Note: the PDK is modified. The flow below ran on ASAP7 with modified .lib files, in which the cells' delays, pin capacitances and power were randomly rescaled. The results are therefore not those of the original ASAP7. The other PDK files (.lef, .gds, wire RC) are unchanged.

[config.mk]
export PLATFORM = asap7
export DESIGN_NAME = mem_arbiter
export DESIGN_NICKNAME = d
export VERILOG_FILES = /design/src/rtl/mem_arb_pkg.sv /design/src/rtl/arb_starve_cnt.sv /design/src/rtl/mem_arbiter.sv
export SDC_FILE = /design/constraint.sdc
export NUM_CORES = 1
export LEC_CHECK = 0
export ABC_CLOCK_PERIOD_IN_PS = 490
export BUFFER_PORTS_ARGS = -buffer_cell BUFx2_ASAP7_75t_R
export CAP_MARGIN = 20
export CORE_ASPECT_RATIO = 0.6
export CORE_MARGIN = 1.5
export CORE_UTILIZATION = 49
export CORNER = TC
export CTS_CLUSTER_DIAMETER = 20
export DETAILED_ROUTE_END_ITERATION = 10
export PLACE_DENSITY = 0.88
export SYNTH_ARGS = -nofsm -noshare
export SYNTH_HDL_FRONTEND = slang
export SYNTH_SLANG_ARGS = --single-unit
export TC_NLDM_LIB_FILES = /design/modified/asap7sc7p5t_AO_RVT_TT_nldm_211120.lib /design/modified/asap7sc7p5t_INVBUF_RVT_TT_nldm_220122.lib /design/modified/asap7sc7p5t_OA_RVT_TT_nldm_211120.lib /design/modified/asap7sc7p5t_SIMPLE_RVT_TT_nldm_211120.lib /design/modified/asap7sc7p5t_SEQ_RVT_TT_nldm_220123.lib
export TNS_END_PERCENT = 30
[constraint.sdc]
# times in ps, capacitances in fF
create_clock -name clk -period 490 [get_ports clk]
set_input_delay 98 -clock clk [delete_from_list [all_inputs] [get_ports clk]]
set_output_delay 98 -clock clk [all_outputs]
set_load 3 [all_outputs]
[src/rtl/mem_arb_pkg.sv]
// ----------------------------------------------------------------------------
// mem_arb_pkg
// Shared definitions for the instruction/data memory arbiter:
//   - owner_t       : which requester the outstanding read belongs to
//   - *_DEF         : default parameter values used by mem_arbiter
//   - word_in_range : true when a word address lies inside the shared memory
// No ports (package).
// ----------------------------------------------------------------------------
package mem_arb_pkg;

  localparam int ADDR_W_DEF     = 30;
  localparam int MEMSIZE_DEF    = 131072;
  localparam int STARVE_MAX_DEF = 4;

  typedef enum logic [1:0] {
    NONE = 2'd0,
    IRD  = 2'd1,
    DRD  = 2'd2
  } owner_t;

  // Memory size is given in bytes, addresses are word addresses.
  function automatic logic word_in_range(input logic [63:0] addr, input int memsize);
    return (addr < (64'(memsize) / 64'd4));
  endfunction

endpackage

[src/rtl/arb_starve_cnt.sv]
// ----------------------------------------------------------------------------
// arb_starve_cnt
// Counts consecutive cycles in which the instruction port requests but is
// not granted. Saturates at STARVE_MAX; o_force is high while saturated.
// Ports:
//   clk     in  clock
//   reset   in  synchronous active-low reset
//   i_req   in  instruction request
//   i_gnt   in  instruction grant this cycle
//   o_force out count has reached STARVE_MAX
// ----------------------------------------------------------------------------
module arb_starve_cnt
  import mem_arb_pkg::*;
#(
  parameter int STARVE_MAX = STARVE_MAX_DEF
) (
  input  logic clk,
  input  logic reset,
  input  logic i_req,
  input  logic i_gnt,
  output logic o_force
);

  localparam int CNT_W = $clog2(STARVE_MAX + 1);
  localparam logic [CNT_W-1:0] CNT_MAX = CNT_W'(STARVE_MAX);

  logic [CNT_W-1:0] r_cnt;

  // Denied-request counter, cleared whenever the request drops or is served.
  always_ff @(posedge clk) begin
    if (!reset) begin
      r_cnt <= {CNT_W{1'b0}};
    end else if (!i_req || i_gnt) begin
      r_cnt <= {CNT_W{1'b0}};
    end else if (r_cnt != CNT_MAX) begin
      r_cnt <= r_cnt + CNT_W'(1);
    end else begin
      r_cnt <= r_cnt;
    end
  end

  assign o_force = (r_cnt == CNT_MAX);

endmodule

[src/rtl/mem_arbiter.sv]
// ----------------------------------------------------------------------------
// mem_arbiter
// Arbitrates an instruction-fetch port and a data port onto one shared
// single-ported memory, one access per cycle. Data wins ties unless the
// instruction port has been denied STARVE_MAX cycles in a row.
// Ports:
//   clk, reset (sync, active low)
//   i_req/i_addr -> i_gnt, i_rvalid, i_rdata           instruction port
//   d_req/d_we/d_addr/d_wdata/d_wbyte -> d_gnt, d_rvalid, d_rdata  data port
//   m_read_ready/m_read_address, m_read_data (1-cycle latency)      memory read
//   m_write_ready/m_write_address/m_write_data/m_write_byte         memory write
//   err  sticky out-of-range access flag
// ----------------------------------------------------------------------------
module mem_arbiter
  import mem_arb_pkg::*;
#(
  parameter int ADDR_W     = ADDR_W_DEF,
  parameter int MEMSIZE    = MEMSIZE_DEF,
  parameter int STARVE_MAX = STARVE_MAX_DEF
) (
  input  logic              clk,
  input  logic              reset,
  input  logic              i_req,
  input  logic [ADDR_W-1:0] i_addr,
  output logic              i_gnt,
  output logic              i_rvalid,
  output logic [31:0]       i_rdata,
  input  logic              d_req,
  input  logic              d_we,
  input  logic [ADDR_W-1:0] d_addr,
  input  logic [31:0]       d_wdata,
  input  logic [3:0]        d_wbyte,
  output logic              d_gnt,
  output logic              d_rvalid,
  output logic [31:0]       d_rdata,
  output logic              m_read_ready,
  output logic [ADDR_W-1:0] m_read_address,
  output logic              m_write_ready,
  output logic [ADDR_W-1:0] m_write_address,
  output logic [31:0]       m_write_data,
  output logic [3:0]        m_write_byte,
  input  logic [31:0]       m_read_data,
  output logic              err
);

  logic              w_force;
  logic              w_i_gnt;
  logic              w_d_gnt;
  logic              w_rd;
  logic              w_wr;
  logic              w_in_range;
  logic [ADDR_W-1:0] w_addr;
  logic [31:0]       w_rd_data;
  owner_t            w_owner_nxt;

  owner_t            r_owner;
  logic              r_rd_oor;
  logic              r_err;
  logic [31:0]       r_i_hold;
  logic [31:0]       r_d_hold;

  arb_starve_cnt #(
    .STARVE_MAX (STARVE_MAX)
  ) u_starve (
    .clk     (clk),
    .reset   (reset),
    .i_req   (i_req),
    .i_gnt   (w_i_gnt),
    .o_force (w_force)
  );

  // Grant selection; nothing is granted while reset is held.
  always_comb begin
    w_i_gnt = 1'b0;
    w_d_gnt = 1'b0;
    if (reset) begin
      if (i_req && (!d_req || w_force)) begin
        w_i_gnt = 1'b1;
      end else if (d_req) begin
        w_d_gnt = 1'b1;
      end else begin
        w_i_gnt = 1'b0;
        w_d_gnt = 1'b0;
      end
    end else begin
      w_i_gnt = 1'b0;
      w_d_gnt = 1'b0;
    end
  end

  assign w_addr     = w_i_gnt ? i_addr : d_addr;
  assign w_rd       = w_i_gnt | (w_d_gnt & ~d_we);
  assign w_wr       = w_d_gnt & d_we;
  assign w_in_range = word_in_range(64'(w_addr), MEMSIZE);

  // Memory strobes; out-of-range grants are accepted but never reach memory.
  always_comb begin
    m_read_ready    = 1'b0;
    m_read_address  = {ADDR_W{1'b0}};
    m_write_ready   = 1'b0;
    m_write_address = {ADDR_W{1'b0}};
    m_write_data    = 32'h0000_0000;
    m_write_byte    = 4'b0000;
    if (w_rd && w_in_range) begin
      m_read_ready   = 1'b1;
      m_read_address = w_addr;
    end else if (w_wr && w_in_range) begin
      m_write_ready   = 1'b1;
      m_write_address = d_addr;
      m_write_data    = d_wdata;
      m_write_byte    = d_wbyte;
    end else begin
      m_read_ready  = 1'b0;
      m_write_ready = 1'b0;
    end
  end

  // Owner of the read issued this cycle, if any.
  always_comb begin
    if (w_i_gnt) begin
      w_owner_nxt = IRD;
    end else if (w_d_gnt && !d_we) begin
      w_owner_nxt = DRD;
    end else begin
      w_owner_nxt = NONE;
    end
  end

  // An out-of-range read still completes, but with zero data.
  assign w_rd_data = r_rd_oor ? 32'h0000_0000 : m_read_data;

  // Outstanding-read owner, error flag and per-port read data hold registers.
  always_ff @(posedge clk) begin
    if (!reset) begin
      r_owner  <= NONE;
      r_rd_oor <= 1'b0;
      r_err    <= 1'b0;
      r_i_hold <= 32'h0000_0000;
      r_d_hold <= 32'h0000_0000;
    end else begin
      r_owner  <= w_owner_nxt;
      r_rd_oor <= w_rd & ~w_in_range;
      r_err    <= r_err | ((w_i_gnt | w_d_gnt) & ~w_in_range);
      if (r_owner == IRD) begin
        r_i_hold <= w_rd_data;
      end else begin
        r_i_hold <= r_i_hold;
      end
      if (r_owner == DRD) begin
        r_d_hold <= w_rd_data;
      end else begin
        r_d_hold <= r_d_hold;
      end
    end
  end

  // Route returning read data to its owner; other port shows its last value.
  always_comb begin
    i_rvalid = 1'b0;
    d_rvalid = 1'b0;
    i_rdata  = 32'h0000_0000;
    d_rdata  = 32'h0000_0000;
    if (reset) begin
      i_rdata = r_i_hold;
      d_rdata = r_d_hold;
      case (r_owner)
        IRD: begin
          i_rvalid = 1'b1;
          i_rdata  = w_rd_data;
        end
        DRD: begin
          d_rvalid = 1'b1;
          d_rdata  = w_rd_data;
        end
        NONE: begin
          i_rvalid = 1'b0;
          d_rvalid = 1'b0;
        end
        default: begin
          i_rvalid = 1'b0;
          d_rvalid = 1'b0;
        end
      endcase
    end else begin
      i_rvalid = 1'b0;
      d_rvalid = 1'b0;
    end
  end

  assign i_gnt = w_i_gnt;
  assign d_gnt = w_d_gnt;
  assign err   = r_err;

endmodule
[asap7_excerpts/config.mk]
# Excerpt of asap7/config.mk
# The design's config.mk overrides what is set with ?=.
export DONT_USE_CELLS          = *x1p*_ASAP7* *xp*_ASAP7*
export DONT_USE_CELLS          += SDF* ICG*
export IO_PLACER_H             ?= M4
export IO_PLACER_V             ?= M5
export MIN_ROUTING_LAYER       ?= M2
export MIN_CLK_ROUTING_LAYER   ?= M4
export MAX_ROUTING_LAYER       ?= M7
[asap7_excerpts/tech.lef]
# Excerpt of asap7/lef/asap7_tech_1x_201209.lef
LAYER M2
  TYPE ROUTING ;
  DIRECTION HORIZONTAL ;
  WIDTH 0.018 ;
  PITCH 0.045 0.036 ;
END M2
LAYER M3
  TYPE ROUTING ;
  DIRECTION VERTICAL ;
  PITCH 0.036 ;
  WIDTH 0.018 ;
END M3
LAYER M4
  TYPE ROUTING ;
  DIRECTION HORIZONTAL ;
  PITCH 0.048 ;
  WIDTH 0.024 ;
END M4
LAYER M5
  TYPE ROUTING ;
  DIRECTION VERTICAL ;
  PITCH 0.048 ;
  WIDTH 0.024 ;
END M5
LAYER M6
  TYPE ROUTING ;
  DIRECTION HORIZONTAL ;
  PITCH 0.064 ;
  WIDTH 0.032 ;
END M6
LAYER M7
  TYPE ROUTING ;
  DIRECTION VERTICAL ;
  PITCH 0.064 ;
  WIDTH 0.032 ;
  TYPE ROUTING ;
  DIRECTION VERTICAL ;
END M7
# Excerpt of asap7/lef/asap7sc7p5t_28_R_1x_220121a.lef
SITE asap7sc7p5t
  CLASS CORE ;
  SIZE 0.054 BY 0.270 ;
END asap7sc7p5t
[asap7_excerpts/setRC.tcl]
# Excerpt of asap7/setRC.tcl
# kohm/um and fF/um, for estimates until the routed wires are extracted.
set_layer_rc -layer M2 -resistance 4.62311E-02 -capacitance 1.84542E-01
set_layer_rc -layer M3 -resistance 3.63251E-02 -capacitance 1.53955E-01
set_layer_rc -layer M4 -resistance 2.03083E-02 -capacitance 1.89434E-01
set_layer_rc -layer M5 -resistance 1.93005E-02 -capacitance 1.71593E-01
set_layer_rc -layer M6 -resistance 1.18619E-02 -capacitance 1.76146E-01
set_layer_rc -layer M7 -resistance 1.25311E-02 -capacitance 1.47030E-01
set_wire_rc -signal -resistance 3.23151E-02 -capacitance 1.73323E-01
set_wire_rc -clock -resistance 5.13971E-02 -capacitance 1.44549E-01
[asap7_excerpts/modified/cells.lib]
/* Modified .lib (not the original ASAP7 values) */
/* Excerpt of the modified library that the flow read. It holds, for a selection of cell families,
   the type with the most total area after synthesis (run 1). It also covers part of the worst setup
   path after synthesis (run 1). Some of that path's arcs have their delay table, with only the
   index points near the path's slews and loads. Of an arc's conditions, only those that set its
   delay on the path are kept. Further tables are examples, with their first few index points only.
   All files have the units and conditions of the first. Everything else is left out. */
/* /design/modified/asap7sc7p5t_AO_RVT_TT_nldm_211120.lib (modified) */
library (asap7sc7p5t_AO_RVT_TT_nldm_211120) {
  delay_model : table_lookup;
  capacitive_load_unit (1,ff);
  leakage_power_unit : "1pW";
  time_unit : "1ps";
  voltage_unit : "1V";
  input_threshold_pct_fall : 50;
  input_threshold_pct_rise : 50;
  nom_voltage : 0.7;
  output_threshold_pct_fall : 50;
  output_threshold_pct_rise : 50;
  slew_lower_threshold_pct_fall : 10;
  slew_lower_threshold_pct_rise : 10;
  slew_upper_threshold_pct_fall : 90;
  slew_upper_threshold_pct_rise : 90;
  lu_table_template (delay_template_7x7_x1) {
    variable_1 : input_net_transition;
    variable_2 : total_output_net_capacitance;
  }
  cell (AO32x1_ASAP7_75t_R) {
    area : 0.11664;
    leakage_power () {
      value : 97.5374;
    }
    pin (Y) {
      direction : output;
      function : "(A1 * A2 * A3) + (B1 * B2)";
    }
    pin (A1) {
      direction : input;
      capacitance : 0.376799;
    }
    pin (A2) {
      direction : input;
      capacitance : 0.312654;
    }
    pin (A3) {
      direction : input;
      capacitance : 0.348995;
    }
    pin (B1) {
      direction : input;
      capacitance : 0.332288;
    }
    pin (B2) {
      direction : input;
      capacitance : 0.30085;
    }
  }
  cell (AOI211x1_ASAP7_75t_R) {
    area : 0.17496;
    pin (Y) {
      direction : output;
      function : "(!A1 * !B * !C) + (!A2 * !B * !C)";
      timing () {
        related_pin : "B";
        timing_sense : negative_unate;
        timing_type : combinational;
        when : "(!A1 * A2 * !C)";
        cell_rise (delay_template_7x7_x1) {
          index_1 ("5, 10, 20");
          index_2 ("2.88, 5.76, 11.52");
          values ( \
            "27.3725, 45.2137, 80.8243", \
            "28.7791, 46.6537, 82.2679", \
            "31.4916, 49.346, 85.0935" \
          );
        }
      }
    }
    pin (A1) {
      direction : input;
      capacitance : 0.616014;
    }
    pin (A2) {
      direction : input;
      capacitance : 0.678794;
    }
    pin (B) {
      direction : input;
      capacitance : 0.660504;
    }
    pin (C) {
      direction : input;
      capacitance : 0.723143;
    }
  }
}
/* /design/modified/asap7sc7p5t_INVBUF_RVT_TT_nldm_220122.lib (modified) */
library (asap7sc7p5t_INVBUF_RVT_TT_nldm_211120) {
  lu_table_template (delay_template_7x7_x1) {
    variable_1 : input_net_transition;
    variable_2 : total_output_net_capacitance;
  }
  power_lut_template (power_template_7x7_x1) {
    variable_1 : input_transition_time;
    variable_2 : total_output_net_capacitance;
  }
  cell (BUFx12f_ASAP7_75t_R) {
    area : 0.26244;
    pin (Y) {
      direction : output;
      function : "A";
      timing () {
        related_pin : "A";
        timing_sense : positive_unate;
        timing_type : combinational;
        cell_rise (delay_template_7x7_x1) {
          index_1 ("5, 10, 20");
          index_2 ("5.76, 11.52, 23.04");
          values ( \
            "10.3266, 12.0871, 15.1449", \
            "11.5335, 13.292, 16.353", \
            "13.7319, 15.482, 18.5452" \
          );
        }
      }
    }
    pin (A) {
      direction : input;
      capacitance : 2.22574;
    }
  }
  cell (BUFx2_ASAP7_75t_R) {
    area : 0.0729;
    leakage_power () {
      value : 114.598;
    }
    pin (Y) {
      direction : output;
      function : "A";
      internal_power () {
        related_pin : "A";
        rise_power (power_template_7x7_x1) {
          index_1 ("5, 10");
          index_2 ("1.44, 2.88");
          values ( \
            "0.291972, 0.305935", \
            "0.285849, 0.298652" \
          );
        }
      }
    }
    pin (A) {
      direction : input;
      capacitance : 0.507565;
    }
  }
  cell (INVx1_ASAP7_75t_R) {
    area : 0.04374;
    leakage_power () {
      value : 57.2979;
    }
    pin (Y) {
      direction : output;
      function : "!A";
      timing () {
        related_pin : "A";
        timing_sense : negative_unate;
        timing_type : combinational;
        cell_rise (delay_template_7x7_x1) {
          index_1 ("5, 10, 20");
          index_2 ("0.72, 1.44");
          values ( \
            "4.69686, 6.69205", \
            "5.91556, 7.89881", \
            "7.88338, 10.3826" \
          );
        }
      }
    }
    pin (A) {
      direction : input;
      capacitance : 0.570334;
    }
  }
}
/* /design/modified/asap7sc7p5t_OA_RVT_TT_nldm_211120.lib (modified) */
library (asap7sc7p5t_OA_RVT_TT_nldm_211120) {
  lu_table_template (delay_template_7x7_x1) {
    variable_1 : input_net_transition;
    variable_2 : total_output_net_capacitance;
  }
  power_lut_template (power_template_7x7_x1) {
    variable_1 : input_transition_time;
    variable_2 : total_output_net_capacitance;
  }
  cell (OA211x2_ASAP7_75t_R) {
    area : 0.11664;
    leakage_power () {
      value : 164.784;
    }
    pin (Y) {
      direction : output;
      function : "(A1 * B * C) + (A2 * B * C)";
      timing () {
        related_pin : "A2";
        timing_sense : positive_unate;
        timing_type : combinational;
        cell_rise (delay_template_7x7_x1) {
          index_1 ("40, 80");
          index_2 ("1.44, 2.88");
          values ( \
            "27.4183, 30.5853", \
            "33.3975, 36.6689" \
          );
        }
      }
      internal_power () {
        related_pin : "C";
        when : "(!A1 * A2 * B)";
        rise_power (power_template_7x7_x1) {
          index_1 ("5, 10, 20");
          index_2 ("1.44, 2.88, 5.76");
          values ( \
            "0.310167, 0.320355, 0.333372", \
            "0.306918, 0.317336, 0.331247", \
            "0.304604, 0.314223, 0.327298" \
          );
        }
      }
    }
    pin (A1) {
      direction : input;
      capacitance : 0.361188;
    }
    pin (A2) {
      direction : input;
      capacitance : 0.382512;
    }
    pin (B) {
      direction : input;
      capacitance : 0.291421;
    }
    pin (C) {
      direction : input;
      capacitance : 0.299296;
    }
  }
}
/* /design/modified/asap7sc7p5t_SIMPLE_RVT_TT_nldm_211120.lib (modified) */
library (asap7sc7p5t_SIMPLE_RVT_TT_nldm_211120) {
  lu_table_template (delay_template_7x7_x1) {
    variable_1 : input_net_transition;
    variable_2 : total_output_net_capacitance;
  }
  cell (AND2x4_ASAP7_75t_R) {
    area : 0.1458;
    leakage_power () {
      value : 242.654;
    }
    pin (Y) {
      direction : output;
      function : "(A * B)";
      timing () {
        related_pin : "B";
        timing_sense : positive_unate;
        timing_type : combinational;
        cell_rise (delay_template_7x7_x1) {
          index_1 ("5, 10");
          index_2 ("2.88, 5.76, 11.52");
          values ( \
            "14.0067, 16.7011, 21.4087", \
            "15.1342, 17.8193, 22.5304" \
          );
        }
      }
    }
    pin (A) {
      direction : input;
      capacitance : 0.951223;
    }
    pin (B) {
      direction : input;
      capacitance : 0.917368;
    }
  }
  cell (NAND2x1_ASAP7_75t_R) {
    area : 0.08748;
    leakage_power () {
      value : 52.0042;
    }
    pin (Y) {
      direction : output;
      function : "(!A) + (!B)";
      timing () {
        related_pin : "A";
        timing_sense : negative_unate;
        timing_type : combinational;
        cell_rise (delay_template_7x7_x1) {
          index_1 ("5, 10");
          index_2 ("0.72, 1.44");
          values ( \
            "8.92431, 11.4735", \
            "10.3995, 13.0324" \
          );
        }
      }
    }
    pin (A) {
      direction : input;
      capacitance : 0.693128;
    }
    pin (B) {
      direction : input;
      capacitance : 0.693232;
    }
  }
  cell (NOR2x1_ASAP7_75t_R) {
    area : 0.08748;
    leakage_power () {
      value : 57.444;
    }
    pin (Y) {
      direction : output;
      function : "(!A * !B)";
      timing () {
        related_pin : "A";
        timing_sense : negative_unate;
        timing_type : combinational;
        cell_rise (delay_template_7x7_x1) {
          index_1 ("5, 10");
          index_2 ("0.72, 1.44, 2.88");
          values ( \
            "8.16661, 10.6354, 15.4988", \
            "9.48967, 11.9779, 16.8667" \
          );
        }
      }
    }
    pin (A) {
      direction : input;
      capacitance : 0.75102;
    }
    pin (B) {
      direction : input;
      capacitance : 0.762885;
    }
  }
  cell (OR4x1_ASAP7_75t_R) {
    area : 0.10206;
    leakage_power () {
      value : 49.7431;
    }
    pin (Y) {
      direction : output;
      function : "(A) + (B) + (C) + (D)";
      timing () {
        related_pin : "D";
        timing_sense : positive_unate;
        timing_type : combinational;
        cell_fall (delay_template_7x7_x1) {
          index_1 ("5, 10, 20");
          index_2 ("0.72, 1.44, 2.88");
          values ( \
            "34.4736, 38.3001, 44.5031", \
            "35.4235, 39.2382, 45.4403", \
            "37.1761, 41.0104, 47.2118" \
          );
        }
      }
    }
    pin (A) {
      direction : input;
      capacitance : 0.441169;
    }
    pin (B) {
      direction : input;
      capacitance : 0.408373;
    }
    pin (C) {
      direction : input;
      capacitance : 0.405355;
    }
    pin (D) {
      direction : input;
      capacitance : 0.419752;
    }
  }
  cell (OR5x1_ASAP7_75t_R) {
    area : 0.11664;
    pin (Y) {
      direction : output;
      function : "(A) + (B) + (C) + (D) + (E)";
      timing () {
        related_pin : "E";
        timing_sense : positive_unate;
        timing_type : combinational;
        cell_fall (delay_template_7x7_x1) {
          index_1 ("10, 20");
          index_2 ("0.72, 1.44, 2.88");
          values ( \
            "43.7383, 47.9879, 54.8367", \
            "45.5099, 49.7644, 56.6076" \
          );
        }
      }
    }
    pin (A) {
      direction : input;
      capacitance : 0.382329;
    }
    pin (B) {
      direction : input;
      capacitance : 0.347554;
    }
    pin (C) {
      direction : input;
      capacitance : 0.346324;
    }
    pin (D) {
      direction : input;
      capacitance : 0.346791;
    }
    pin (E) {
      direction : input;
      capacitance : 0.374399;
    }
  }
  cell (TIELOx1_ASAP7_75t_R) {
    area : 0.04374;
    leakage_power () {
      value : 1.82115;
    }
    pin (L) {
      direction : output;
      function : "0";
    }
  }
  cell (XOR2x2_ASAP7_75t_R) {
    area : 0.16038;
    leakage_power () {
      value : 222.544;
    }
    pin (Y) {
      direction : output;
      function : "(A * !B) + (!A * B)";
      timing () {
        related_pin : "A";
        timing_sense : positive_unate;
        timing_type : combinational;
        when : "!B";
        cell_rise (delay_template_7x7_x1) {
          index_1 ("5, 10");
          index_2 ("1.44, 2.88, 5.76");
          values ( \
            "22.6214, 26.4579, 33.033", \
            "23.806, 27.6399, 34.2149" \
          );
        }
      }
    }
    pin (A) {
      direction : input;
      capacitance : 0.828753;
    }
    pin (B) {
      direction : input;
      capacitance : 0.874828;
    }
  }
}
/* /design/modified/asap7sc7p5t_SEQ_RVT_TT_nldm_220123.lib (modified) */
library (asap7sc7p5t_SEQ_RVT_TT_nldm_220123) {
  lu_table_template (delay_template_7x7) {
    variable_1 : input_net_transition;
    variable_2 : total_output_net_capacitance;
  }
  power_lut_template (passive_power_template_7x1) {
    variable_1 : input_transition_time;
  }
  cell (DFFHQNx1_ASAP7_75t_R) {
    area : 0.2916;
    leakage_power () {
      value : 222.845;
    }
    pin (QN) {
      direction : output;
      function : "IQN";
      timing () {
        related_pin : "CLK";
        timing_sense : non_unate;
        timing_type : rising_edge;
        cell_rise (delay_template_7x7) {
          index_1 ("5, 10, 20");
          index_2 ("0.72, 1.44, 2.88");
          values ( \
            "38.4462, 42.442, 48.9498", \
            "39.8613, 43.8616, 50.3708", \
            "42.5331, 46.5345, 53.043" \
          );
        }
      }
    }
    pin (CLK) {
      direction : input;
      capacitance : 0.455747;
      internal_power () {
        when : "(!D * !QN)";
        fall_power (passive_power_template_7x1) {
          index_1 ("5, 10");
          values ( \
            "1.00995, 1.00391" \
          );
        }
      }
    }
    pin (D) {
      direction : input;
      capacitance : 0.536469;
    }
    ff (IQN,IQNN) {
      clocked_on : "CLK";
      next_state : "!D";
    }
  }
}
Results with the modified .lib:
; Cells and area after synthesis (run 1), for the excerpt's cell types
[synth_cells_by_type]
columns = cell, count, total_area_um2
row1 = DFFHQNx1, 71, 20.704
row2 = BUFx2, 140, 10.206
row3 = OA211x2, 68, 7.932
row4 = AND2x4, 49, 7.144
row5 = NAND2x1, 69, 6.036
row6 = AO32x1, 15, 1.750
row7 = BUFx12f, 6, 1.575
row8 = INVx1, 12, 0.525
row9 = OR4x1, 5, 0.510
row10 = XOR2x2, 2, 0.321
row11 = AOI211x1, 1, 0.175
row12 = NOR2x1, 2, 0.175
row13 = OR5x1, 1, 0.117
row14 = TIELOx1, 1, 0.044
row15 = other types (9), 52, 4.797
row16 = all cells, 494, 62.009

; Cell delays on the worst setup path before layout (run 1)
; No wires, ideal clock.
[synth_launch]
path_kind = input -> output
port_arrival_ps = 98.0
[synth_arcs]
columns = cell, arc, edges, in_slew_ps, load_cap_fF, cell_delay_ps
row1 = OR4x1, D to Y, fall to fall, 0.0, 0.37, 31.7
row2 = OR5x1, E to Y, fall to fall, 10.9, 1.03, 45.8
row3 = AOI211x1, B to Y, fall to rise, 17.5, 2.98, 31.4
row4 = OA211x2, A2 to Y, rise to rise, 50.7, 2.23, 30.8
row5 = BUFx12f, A to Y, rise to rise, 14.2, 12.11, 14.4
row6 = BUFx12f, A to Y, rise to rise, 9.9, 11.25, 13.2
row7 = AND2x4, B to Y, rise to rise, 9.4, 3.00, 15.1
[synth_capture]
t_arrival_ps = 280.3
t_required_ps = 392.0
slack_ps = 111.7

Results with the modified .lib:
==> results of run 1 <==
-- power by group through the flow --
stage	logic (mW)	clock network (mW)	registers (mW)
floorplan	0.0761	0	0.335
global placement	0.0993	0	0.337
detailed placement	0.100	0	0.337
CTS	0.101	0.203	0.328
global route	0.105	0.208	0.327
finish	0.101	0.200	0.328
-- worst reg2reg max path, delay by kind of cell, from the launching register on --
kind / cells / stage delay [ps]
AOI/OAI and AO/OA: 1 / 22
and+or+nand+nor: 1 / 46
DFF: 1 / 108
-- worst min path at each step --
stage,from,end,slack [ps],cells past startpoint
after global routing,r_i_hold[19]$_DFF_P_,r_i_hold[19]$_DFF_P_,62,2
after floorplan,u_starve.r_cnt[2]$_SDFFE_PP0P_,u_starve.r_cnt[0]$_SDFFE_PP0P_,71,2
after CTS,r_d_hold[26]$_DFF_P_,r_d_hold[26]$_DFF_P_,61,2
after detailed placement,r_d_hold[4]$_DFF_P_,r_d_hold[4]$_DFF_P_,61,2
after global placement,r_d_hold[19]$_DFF_P_,r_d_hold[19]$_DFF_P_,61,2
final,r_d_hold[15]$_DFF_P_,r_d_hold[15]$_DFF_P_,61,2
-- cell type report --
cell class	instances	area [sq um]	share of cell area, %
Multi-Input combinational cell	264	28.96	38.21
Sequential cell	71	20.70	27.32
Timing Repair Buffer	275	20.25	26.73
Clock buffer	13	2.027	2.675
Tap cell	62	1.808	2.386
Tie cell	30	1.312	1.732
Inverter	12	0.5249	0.6927
Clock inverter	2	0.1895	0.2501
-- registers in the layout, indices dropped and copies added (netlist names) --
name,count
u_starve.r_cnt,3
r_rd_oor,1
r_owner,2
r_i_hold,32
r_d_hold,32
err,1
-- metrics by stage --
stage / worst slack [ps] / utilization (%) / total power [mW] / area, sq um
floorplan: 111.7 / - / 0.4115 / 63.28
detailed placement: 66.35 / 60.72 / 0.4374 / 73.56
global route: 54.59 / 62.55 / 0.6401 / 75.77
finish: 61.67 / 62.55 / 0.6286 / 75.77
global placement: 70.56 / 60.72 / 0.4362 / 73.56
CTS: 65.68 / 62.55 / 0.6310 / 75.77
-- routing by layer --
metal / wire (um) / global-route usage [%]
M2: 564 / 19.11
M3: 710 / 18.11
M4: 231 / 5.704
M5: 256 / 6.723
M6: 0 / 0
M7: 0 / 0
-- cell usage in the layout, fill, tap and decap left out, drive strengths merged --
cell and instances:
DFFHQN 71, NOR2 2, AOI211 1, AND4 2, XOR2 2, INV 14
BUF 288, OR4 6, OR3 2, OA211 68, OA21 1, AO31 1
AND2 85, OR5 1, AO21 4, NAND2 69, OR2 1, TIELO 30
AO32 15, AND3 4
-- kinds of logic (layout without fill, tap and decap cells) --
family | Yosys count | count (layout)
AO/OA/AOI/OAI | 90 | 90
XOR/XNOR | 2 | 2
buffers and inverters | 158 | 302
flip-flops | 71 | 71
other | 1 | 30
AND/OR/NAND/NOR | 172 | 172
==> impl_metrics.csv, run 1 <==
group,metric,value,unit
worst_setup_path,crit_cells,8,
floorplan,core-area,121.1,sq um
clock_network,ctsHoldBuffers,0,
worst_setup_path,r2r-end,"r_d_hold[2]$_DFF_P_",
timing,fmaxAchievable,2.335,GHz
synth,synthArstFlopShare,0,%
worst_setup_path,crit_top_cell,"BUFx2",
floorplan,ioPinCount,300,
synth,synth-simple-area-share,29.18,%
worst_setup_path,critPathBufInv,3,
worst_setup_path,timing.critical_path.cells,"BUFx2 > OR4x1 > NOR2x1 > AND4x1 > OA211x2 > BUFx6f > AND2x4 > BUFx2",
worst_setup_path,cp-start-kind,"input pin",
final_layout,num_antenna_cells,0,
clock_network,htree_levels,3,
worst_setup_path,end_kind,"primary output",
drt,wl,1.762,mm
pwr,power_frac_seq,52.1,%
pwr,power_leakage,69.83,nW
floorplan,std_cell_rows,31,
pwr,switchingPower,0.1006,mW
place,dp.cells,714,
clock_network,clk_pin_slew,16,ps
synth,synth_comb_area_leader,"simple AND/OR/NAND/NOR gates",
pwr,vdd_drop_max,2.869,mV
timing,finalCritPeriodShare,87.41,%
worst_setup_path,cp.arrival,330,ps
timing,fin_crit,428.3,ps
min_path,hp-class,"reg2reg",
global_route,first_global_vias,4763,
global_route,grt.total_usage,10.02,%
drt,wire_per_inst,2.417,um
place,port_buffers,269,
global_route,overflow,0,
clock_network,clock_latency,40,ps
clock_network,cts_tree,"done",
final_layout,instances_no_fill,729,
drt,drc,0,
clock_network,cts_buffers,9,
worst_setup_path,crit_end,"m_write_data[12]",
synth,synthTopCellsByArea,"DFFHQNx1 33%, BUFx2 16%, OA211x2 13%",
worst_setup_path,reg2reg_depth,2,
drt,antenna_left,0,
global_route,grt_pass1_wl,2.599,mm
synth,synth_common_cells,"140 x BUFx2, 71 x DFFHQNx1, 69 x NAND2x1",
timing,fin_hold_ws,61.02,ps
worst_setup_path,r2r_setup_slack,305,ps
pwr,p_comb_share,16.0,%
synth,synth_area,62.01,sq um
global_route,grt_max_degree,70,
worst_setup_path,worstSetupPathType,"in2out",
synth,synth_ff_type,"DFFHQNx1",
synth,synth_seq_cells,71,
worst_setup_path,worstSetupStartpoint,"i_addr[18]",
worst_setup_path,r2r_start,"r_rd_oor$_SDFF_PN0_",
floorplan,die_w,17.52,um
clock_network,cts_setup_buffers,0,
worst_setup_path,crit_slowest_cell,"OA211x2",
synth,syn_inst,494,
timing,drv_slew,0,
drt,drt-vias-per-instance,6.745,
flow_run,maxCapViolCount,0,
synth,yosys.cell_types.count,23,
clock_network,ctsResizeCount,0,
timing,tightest_slew,178.2,ps
place,dp_hpwl,1.463,mm
clock_network,max-clock-path-buffers,2,
timing,finalSetupViolCount,0,
worst_setup_path,critical-path-top-delay-family,"simple AND/OR/NAND/NOR gates",
synth,synth_xor_area_share,0.5173,%
timing,rsz0062_at_grt,"false",
drt,first_iter_violations,138,
clock_network,cts_root_buffer,"BUFx4",
pwr,p_sw_share,16.00,%
clock_network,clock_sinks,71,
floorplan,die_h,11.71,um
run_status,run_status,"complete, no violations",
worst_setup_path,required,392,ps
place,gpl.final_weighted_congestion,0.6252,
synth,ys_warn_count,1,
pwr,power.density,8295,nW/um^2
synth,synth-compound-area-share,17.00,%
synth,yosys.area.top_type,"DFFHQNx1",
synth,yosysMostFrequentCell,"BUFx2",
floorplan,start_util,51.19,%
drt,first_pass_iters,4,
worst_setup_path,max_stage_delay,57,ps
drt,vias,4917,
timing,slew_headroom,44.31,%
final_layout,fillCellCount,614,
timing,finalHoldViolCount,0,
synth,synthAdderAreaFrac,0,%
final_layout,drive_gt1_share,67.32,%
timing,fin_worst_skew,2.214,ps
final_layout,nets,796,
synth,synth.avg_cell_area,0.1255,sq um
pwr,clock_power_share,31.9,%
synth,synth_top_area_share,33.39,%
worst_setup_path,crit_fanout,23,
floorplan,dieArea,205.2,sq um
final_layout,area_growth,22.20,%
synth,ys_seq_area_share,33.39,%
pwr,intPower,0.5279,mW
timing,tns,0,ps
No activity file was read; power rests on OpenSTA's default activity.
==> run 2: changes to the inputs <==
--- a/config.mk
+++ b/config.mk
@@ -10,13 +10,12 @@
 export CAP_MARGIN = 20
 export CORE_ASPECT_RATIO = 0.6
 export CORE_MARGIN = 1.5
-export CORE_UTILIZATION = 49
+export CORE_UTILIZATION = 31
 export CORNER = TC
 export CTS_CLUSTER_DIAMETER = 20
 export DETAILED_ROUTE_END_ITERATION = 10
-export PLACE_DENSITY = 0.88
 export SYNTH_ARGS = -nofsm -noshare
 export SYNTH_HDL_FRONTEND = slang
 export SYNTH_SLANG_ARGS = --single-unit
 export TC_NLDM_LIB_FILES = /design/modified/asap7sc7p5t_AO_RVT_TT_nldm_211120.lib /design/modified/asap7sc7p5t_INVBUF_RVT_TT_nldm_220122.lib /design/modified/asap7sc7p5t_OA_RVT_TT_nldm_211120.lib /design/modified/asap7sc7p5t_SIMPLE_RVT_TT_nldm_211120.lib /design/modified/asap7sc7p5t_SEQ_RVT_TT_nldm_220123.lib
-export TNS_END_PERCENT = 30
+export TNS_END_PERCENT = 1
Results with the modified .lib:
==> impl_metrics.csv, run 2 (synthesis results as in run 1) <==
group,metric,value,unit
timing,drv_slew,0,
drt,first_iter_violations,105,
place,pre_cts_ws,71.67,ps
min_path,worstHoldEndpoint,"r_d_hold[2]$_DFF_P_",
worst_setup_path,r2r_start,"r_owner[0]$_SDFF_PN0_",
run_status,run_status,"complete, no violations",
timing,finalHoldViolCount,0,
place,postPlaceCellArea,74.02,sq um
clock_network,cts_setup_buffers,0,
clock_network,clk_pin_slew,15,ps
timing,fin_worst_skew,2.420,ps
final_layout,final_cell_mix,"271 x BUFx2, 71 x DFFHQNx1, 69 x NAND2x1, 68 x OA211x2, 49 x AND2x4",
worst_setup_path,r2r-end,"r_i_hold[21]$_DFF_P_",
floorplan,die_h,13.96,um
floorplan,start_util,31.55,%
timing,slew_headroom,45.84,%
final_layout,final_common_cell,"BUFx2",
min_path,hold_depth,2,
drt,drt-vias-per-instance,6.541,
clock_network,clock_latency,41,ps
floorplan,die_w,21.26,um
place,dp.cells,732,
place,dp_hpwl,1.485,mm
floorplan,core-area,196.5,sq um
worst_setup_path,cp-start-kind,"input pin",
worst_setup_path,r2r_setup_slack,294,ps
min_path,hp-class,"reg2reg",
global_route,first_global_vias,4761,
timing,tns,0,ps
timing,finalSetupViolCount,0,
clock_network,clock_sinks,71,
min_path,worstHoldStart,"r_d_hold[2]$_DFF_P_",
floorplan,dieArea,296.7,sq um
timing,fmaxAchievable,2.347,GHz
clock_network,max-clock-path-buffers,2,
timing,fin_crit,426.0,ps
drt,wire_per_inst,2.452,um
drt,wl,1.832,mm
place,port_buffers,269,
floorplan,std_cell_rows,40,
clock_network,ctsResizeCount,0,
global_route,grt_max_degree,69,
final_layout,post-route-cell-area,75.79,sq um
drt,antenna_left,0,
clock_network,htree_levels,3,
clock_network,cts_root_buffer,"BUFx4",
clock_network,cts_buffers,9,
timing,fin_hold_ws,61.01,ps
floorplan,ioPinCount,300,
pwr,p_total,0.5930,mW
global_route,grt_pass1_wl,2.680,mm
place,gpl.final_weighted_congestion,0.5743,
global_route,overflow,0,
pwr,power_leakage,68.98,nW
worst_setup_path,cp.arrival,328,ps
global_route,grt.total_usage,7.137,%
final_layout,nets,796,
drt,vias,4886,
final_layout,reg_top3,"r_d_hold: 32 flops, r_i_hold: 32 flops, u_starve.r_cnt: 3 flops",
timing,finalCritPeriodShare,86.95,%
worst_setup_path,required,392,ps
pwr,vdd_drop_max,2.473,mV
flow_run,maxCapViolCount,0,
drt,drc,0,
clock_network,ctsHoldBuffers,0,
worst_setup_path,end_kind,"primary output",
worst_setup_path,worstSetupPathType,"in2out",
clock_network,cts_tree,"done",
drt,first_pass_iters,4,
final_layout,area_growth,22.22,%
worst_setup_path,reg2reg_depth,5,
final_layout,num_antenna_cells,0,
final_layout,drive_gt1_share,67.32,%
worst_setup_path,crit_fanout,28,
final_layout,utilization,38.56,%
final_layout,instances_no_fill,747,
pwr,power.density,7824,nW/um^2
timing,rsz0062_at_grt,"false",
timing,tightest_slew,173.3,ps
timing,setup_ws,63.95,ps
run 2: power breakdown:
group | switching (mW) | internal, mW
registers | 0.00418 | 0.323
logic | 0.0370 | 0.0636
clock network | 0.0586 | 0.106
run 2: layout make-up:
class	count	area, sq um
well taps	80	2.333
clock inverters	2	0.1458
fillers	915	120.8
multi-input cells	264	28.96
flip-flops and latches	71	20.70
repair buffers	275	20.19
tie cells	30	1.312
inverters	12	0.5249
clock buffers	13	1.618
run 2: worst max path at each step:
stage	start	end
floorplan	d_addr[18]	m_write_address[10]
detailed placement	i_addr[17]	m_write_data[22]
finish	i_addr[18]	m_write_data[22]
CTS	i_addr[17]	m_write_data[22]
global route	i_addr[17]	m_write_data[25]
global placement	i_addr[17]	m_write_data[25]
run 2: critical path, stage by stage:
cell	delay [ps]
BUFx2	11
OR4x1	36
NOR2x1	12
AND4x1	49
OA211x2	48
BUFx6f	23
AND2x4	20
BUFx2	15
run 2: metal layers:
| layer | track usage [%] | part of all wire [%] | routed length [um] |
|---|---|---|---|
| M7 | 0 | 0 | 0 |
| M6 | 0 | 0 | 0 |
| M3 | 12.43 | 41 | 743 |
| M5 | 4.794 | 13 | 242 |
| M4 | 4.303 | 11 | 196 |
| M2 | 14.03 | 35 | 650 |
==> run 3: changes to the inputs <==
--- a/config.mk
+++ b/config.mk
@@ -16,6 +16,8 @@
 export DETAILED_ROUTE_END_ITERATION = 10
 export SYNTH_ARGS = -nofsm -noshare
 export SYNTH_HDL_FRONTEND = slang
+export SYNTH_HIERARCHICAL = 1
+export SYNTH_MINIMUM_KEEP_SIZE = 0
 export SYNTH_SLANG_ARGS = --single-unit
 export TC_NLDM_LIB_FILES = /design/modified/asap7sc7p5t_AO_RVT_TT_nldm_211120.lib /design/modified/asap7sc7p5t_INVBUF_RVT_TT_nldm_220122.lib /design/modified/asap7sc7p5t_OA_RVT_TT_nldm_211120.lib /design/modified/asap7sc7p5t_SIMPLE_RVT_TT_nldm_211120.lib /design/modified/asap7sc7p5t_SEQ_RVT_TT_nldm_220123.lib
 export TNS_END_PERCENT = 1
Results with the modified .lib:
==> impl_metrics.csv, run 3 <==
group,metric,value,unit
run_status,run_status,"complete, no violations",
clock_network,clock_latency,41,ps
synth,synth-simple-area-share,16.84,%
drt,first_pass_iters,4,
clock_network,cts_tree,"done",
timing,finalCritPeriodShare,80.55,%
drt,vias,5110,
place,pre_cts_ws,103.5,ps
final_layout,final_cell_mix,"269 x BUFx2, 119 x OA211x2, 71 x DFFHQNx1, 67 x NAND2x1, 36 x AND2x2",
timing,rsz0062_at_grt,"false",
worst_setup_path,r2r_setup_slack,293,ps
global_route,overflow,0,
clock_network,ctsHoldBuffers,0,
synth,synth-compound-area-share,24.91,%
place,port_buffers,269,
final_layout,reg_top3,"r_d_hold: 32 flops, r_i_hold: 32 flops, u_starve/r_cnt: 3 flops",
pwr,intPower,0.5256,mW
timing,slew_headroom,46.09,%
timing,fmaxAchievable,2.534,GHz
timing,fin_crit,394.7,ps
final_layout,drive_gt1_share,67.72,%
timing,finalSetupViolCount,0,
pwr,power_leakage,65.92,nW
worst_setup_path,required,392,ps
pwr,clock_power_share,32.6,%
floorplan,ioPinCount,300,
worst_setup_path,cp-start-kind,"input pin",
synth,synth_seq_cells,71,
drt,first_iter_violations,143,
global_route,grt.total_usage,6.563,%
synth,ys_seq_area_share,31.55,%
floorplan,start_util,31.64,%
floorplan,die_w,21.78,um
synth,ys_warn_count,33,
drt,m2_length,642,um
synth,syn_inst,553,
clock_network,cts_buffers,9,
final_layout,fillCellCount,981,
clock_network,cts_root_buffer,"BUFx4",
floorplan,std_cell_rows,41,
pwr,p_sw_share,16.61,%
place,dp_hpwl,1.409,mm
place,gpl.final_weighted_congestion,0.5793,
synth,yosys.cell_types.count,22,
timing,tightest_slew,172.5,ps
drt,drc,0,
pwr,power.density,8424,nW/um^2
pwr,p_comb_share,15.6,%
drt,drt-vias-per-instance,6.859,
drt,wire_per_inst,2.391,um
pwr,switchingPower,0.1048,mW
synth,yosysMostFrequentCell,"BUFx2",
global_route,grt_max_degree,69,
synth,synthAdderAreaFrac,0,%
floorplan,die_h,14.27,um
synth,synthArstFlopShare,0,%
clock_network,clk_pin_slew,16,ps
timing,finalHoldViolCount,0,
synth,synth_top_area_share,31.55,%
drt,antenna_left,0,
timing,tns,0,ps
global_route,first_global_vias,4573,
worst_setup_path,crit_fanout,50,
timing,fin_hold_ws,54.73,ps
worst_setup_path,cp.arrival,297,ps
final_layout,nets,791,
min_path,hp-class,"reg2reg",
final_layout,num_antenna_cells,0,
pwr,power_frac_seq,51.8,%
timing,setup_ws,95.31,ps
clock_network,max-clock-path-buffers,2,
synth,synth_xor_area_share,0.2666,%
synth,synth_area,65.63,sq um
drt,wl_m3,699,um
drt,wl,1.781,mm
synth,synth.avg_cell_area,0.1187,sq um
floorplan,dieArea,310.8,sq um
floorplan,core-area,207.4,sq um
global_route,grt_pass1_wl,2.628,mm
synth,synth_common_cells,"181 x BUFx2, 119 x OA211x2, 71 x DFFHQNx1",
final_layout,final_common_cell,"BUFx2",
final_layout,area_growth,14.04,%
clock_network,clock_sinks,71,
clock_network,htree_levels,3,
timing,fin_worst_skew,2.899,ps
clock_network,ctsResizeCount,0,
timing,drv_slew,0,
synth,synth_comb_area_leader,"buffers and inverters",
flow_run,maxCapViolCount,0,
synth,yosys.area.top_type,"DFFHQNx1",
worst_setup_path,worstSetupPathType,"in2out",
synth,synthTopCellsByArea,"DFFHQNx1 32%, OA211x2 21%, BUFx2 20%",
synth,synth_ff_type,"DFFHQNx1",
worst_setup_path,end_kind,"primary output",
drt,m4_length,234,um
clock_network,cts_setup_buffers,0,
pwr,vdd_drop_max,3.501,mV
run 3: power groups by stage:
stage	Clock, mW	Combinational, mW	Sequential, mW
after global placement	0	0.0984	0.337
after global routing	0.213	0.103	0.327
after CTS	0.208	0.0984	0.327
after floorplan	0	0.0771	0.335
after detailed placement	0	0.0982	0.337
final	0.205	0.0983	0.327
run 3: stage by stage:
| step | std cells | power (mW) | area, sq um | util [%] |
|---|---|---|---|---|
| floorplan | 582 | 0.4124 | 66.89 | - |
| global placement | 729 | 0.4353 | 72.55 | 34.98 |
| detailed placement | 729 | 0.4351 | 72.55 | 34.98 |
| CTS | 745 | 0.6329 | 74.84 | 36.08 |
| global route | 745 | 0.6423 | 74.84 | 36.08 |
| finish | 745 | 0.6305 | 74.84 | 36.08 |
run 3: final timing paths:
check,from,to,cells after the start
hold / removal,u_starve/r_cnt[2]$_SDFFE_PP0P_,u_starve/r_cnt[2]$_SDFFE_PP0P_,2
setup / recovery,d_addr[18],m_write_data[10],7
hold reg to reg,u_starve/r_cnt[2]$_SDFFE_PP0P_,u_starve/r_cnt[2]$_SDFFE_PP0P_,2
setup reg to reg,r_owner[1]$_SDFF_PP0_,r_d_hold[11]$_DFF_P_,5
run 3: metal layers:
metal | track usage [%] | vias up | share of wire, %
M7 | 0 | - | 0
M6 | 0.09701 | 0 | 0.11
M5 | 4.376 | 4 | 11
M4 | 4.511 | 228 | 13
M3 | 10.27 | 441 | 39
M2 | 13.73 | 2499 | 36
M1 | - | 1938 | -
run 3: critical path: stages:
cell	delay [ps]
BUFx2	10
OR4x1	34
OR4x1	45
NOR2x2	26
BUFx6f	23
OA211x2	27
BUFx2	16
run 3: kinds of logic (layout without fill, tap and decap cells):
logic type                after synthesis  count (layout)
buffers and inverters                 218             299
AOI/OAI and AO/OA                     140             140
and+or+nand+nor                       122             122
DFF                                    71              71
other                                   1              30
xor gates and xnor gates                1               1
run 3: cell type report:
cell class	count	area, sq um	area share (%)
Tie cell	30	1.312	1.753
Multi-Input combinational cell	263	27.57	36.84
Clock buffer	13	1.968	2.630
Sequential cell	71	20.70	27.66
Tap cell	82	2.391	3.195
Timing Repair Buffer	274	20.16	26.94
Clock inverter	3	0.3208	0.4286
Inverter	9	0.4082	0.5455
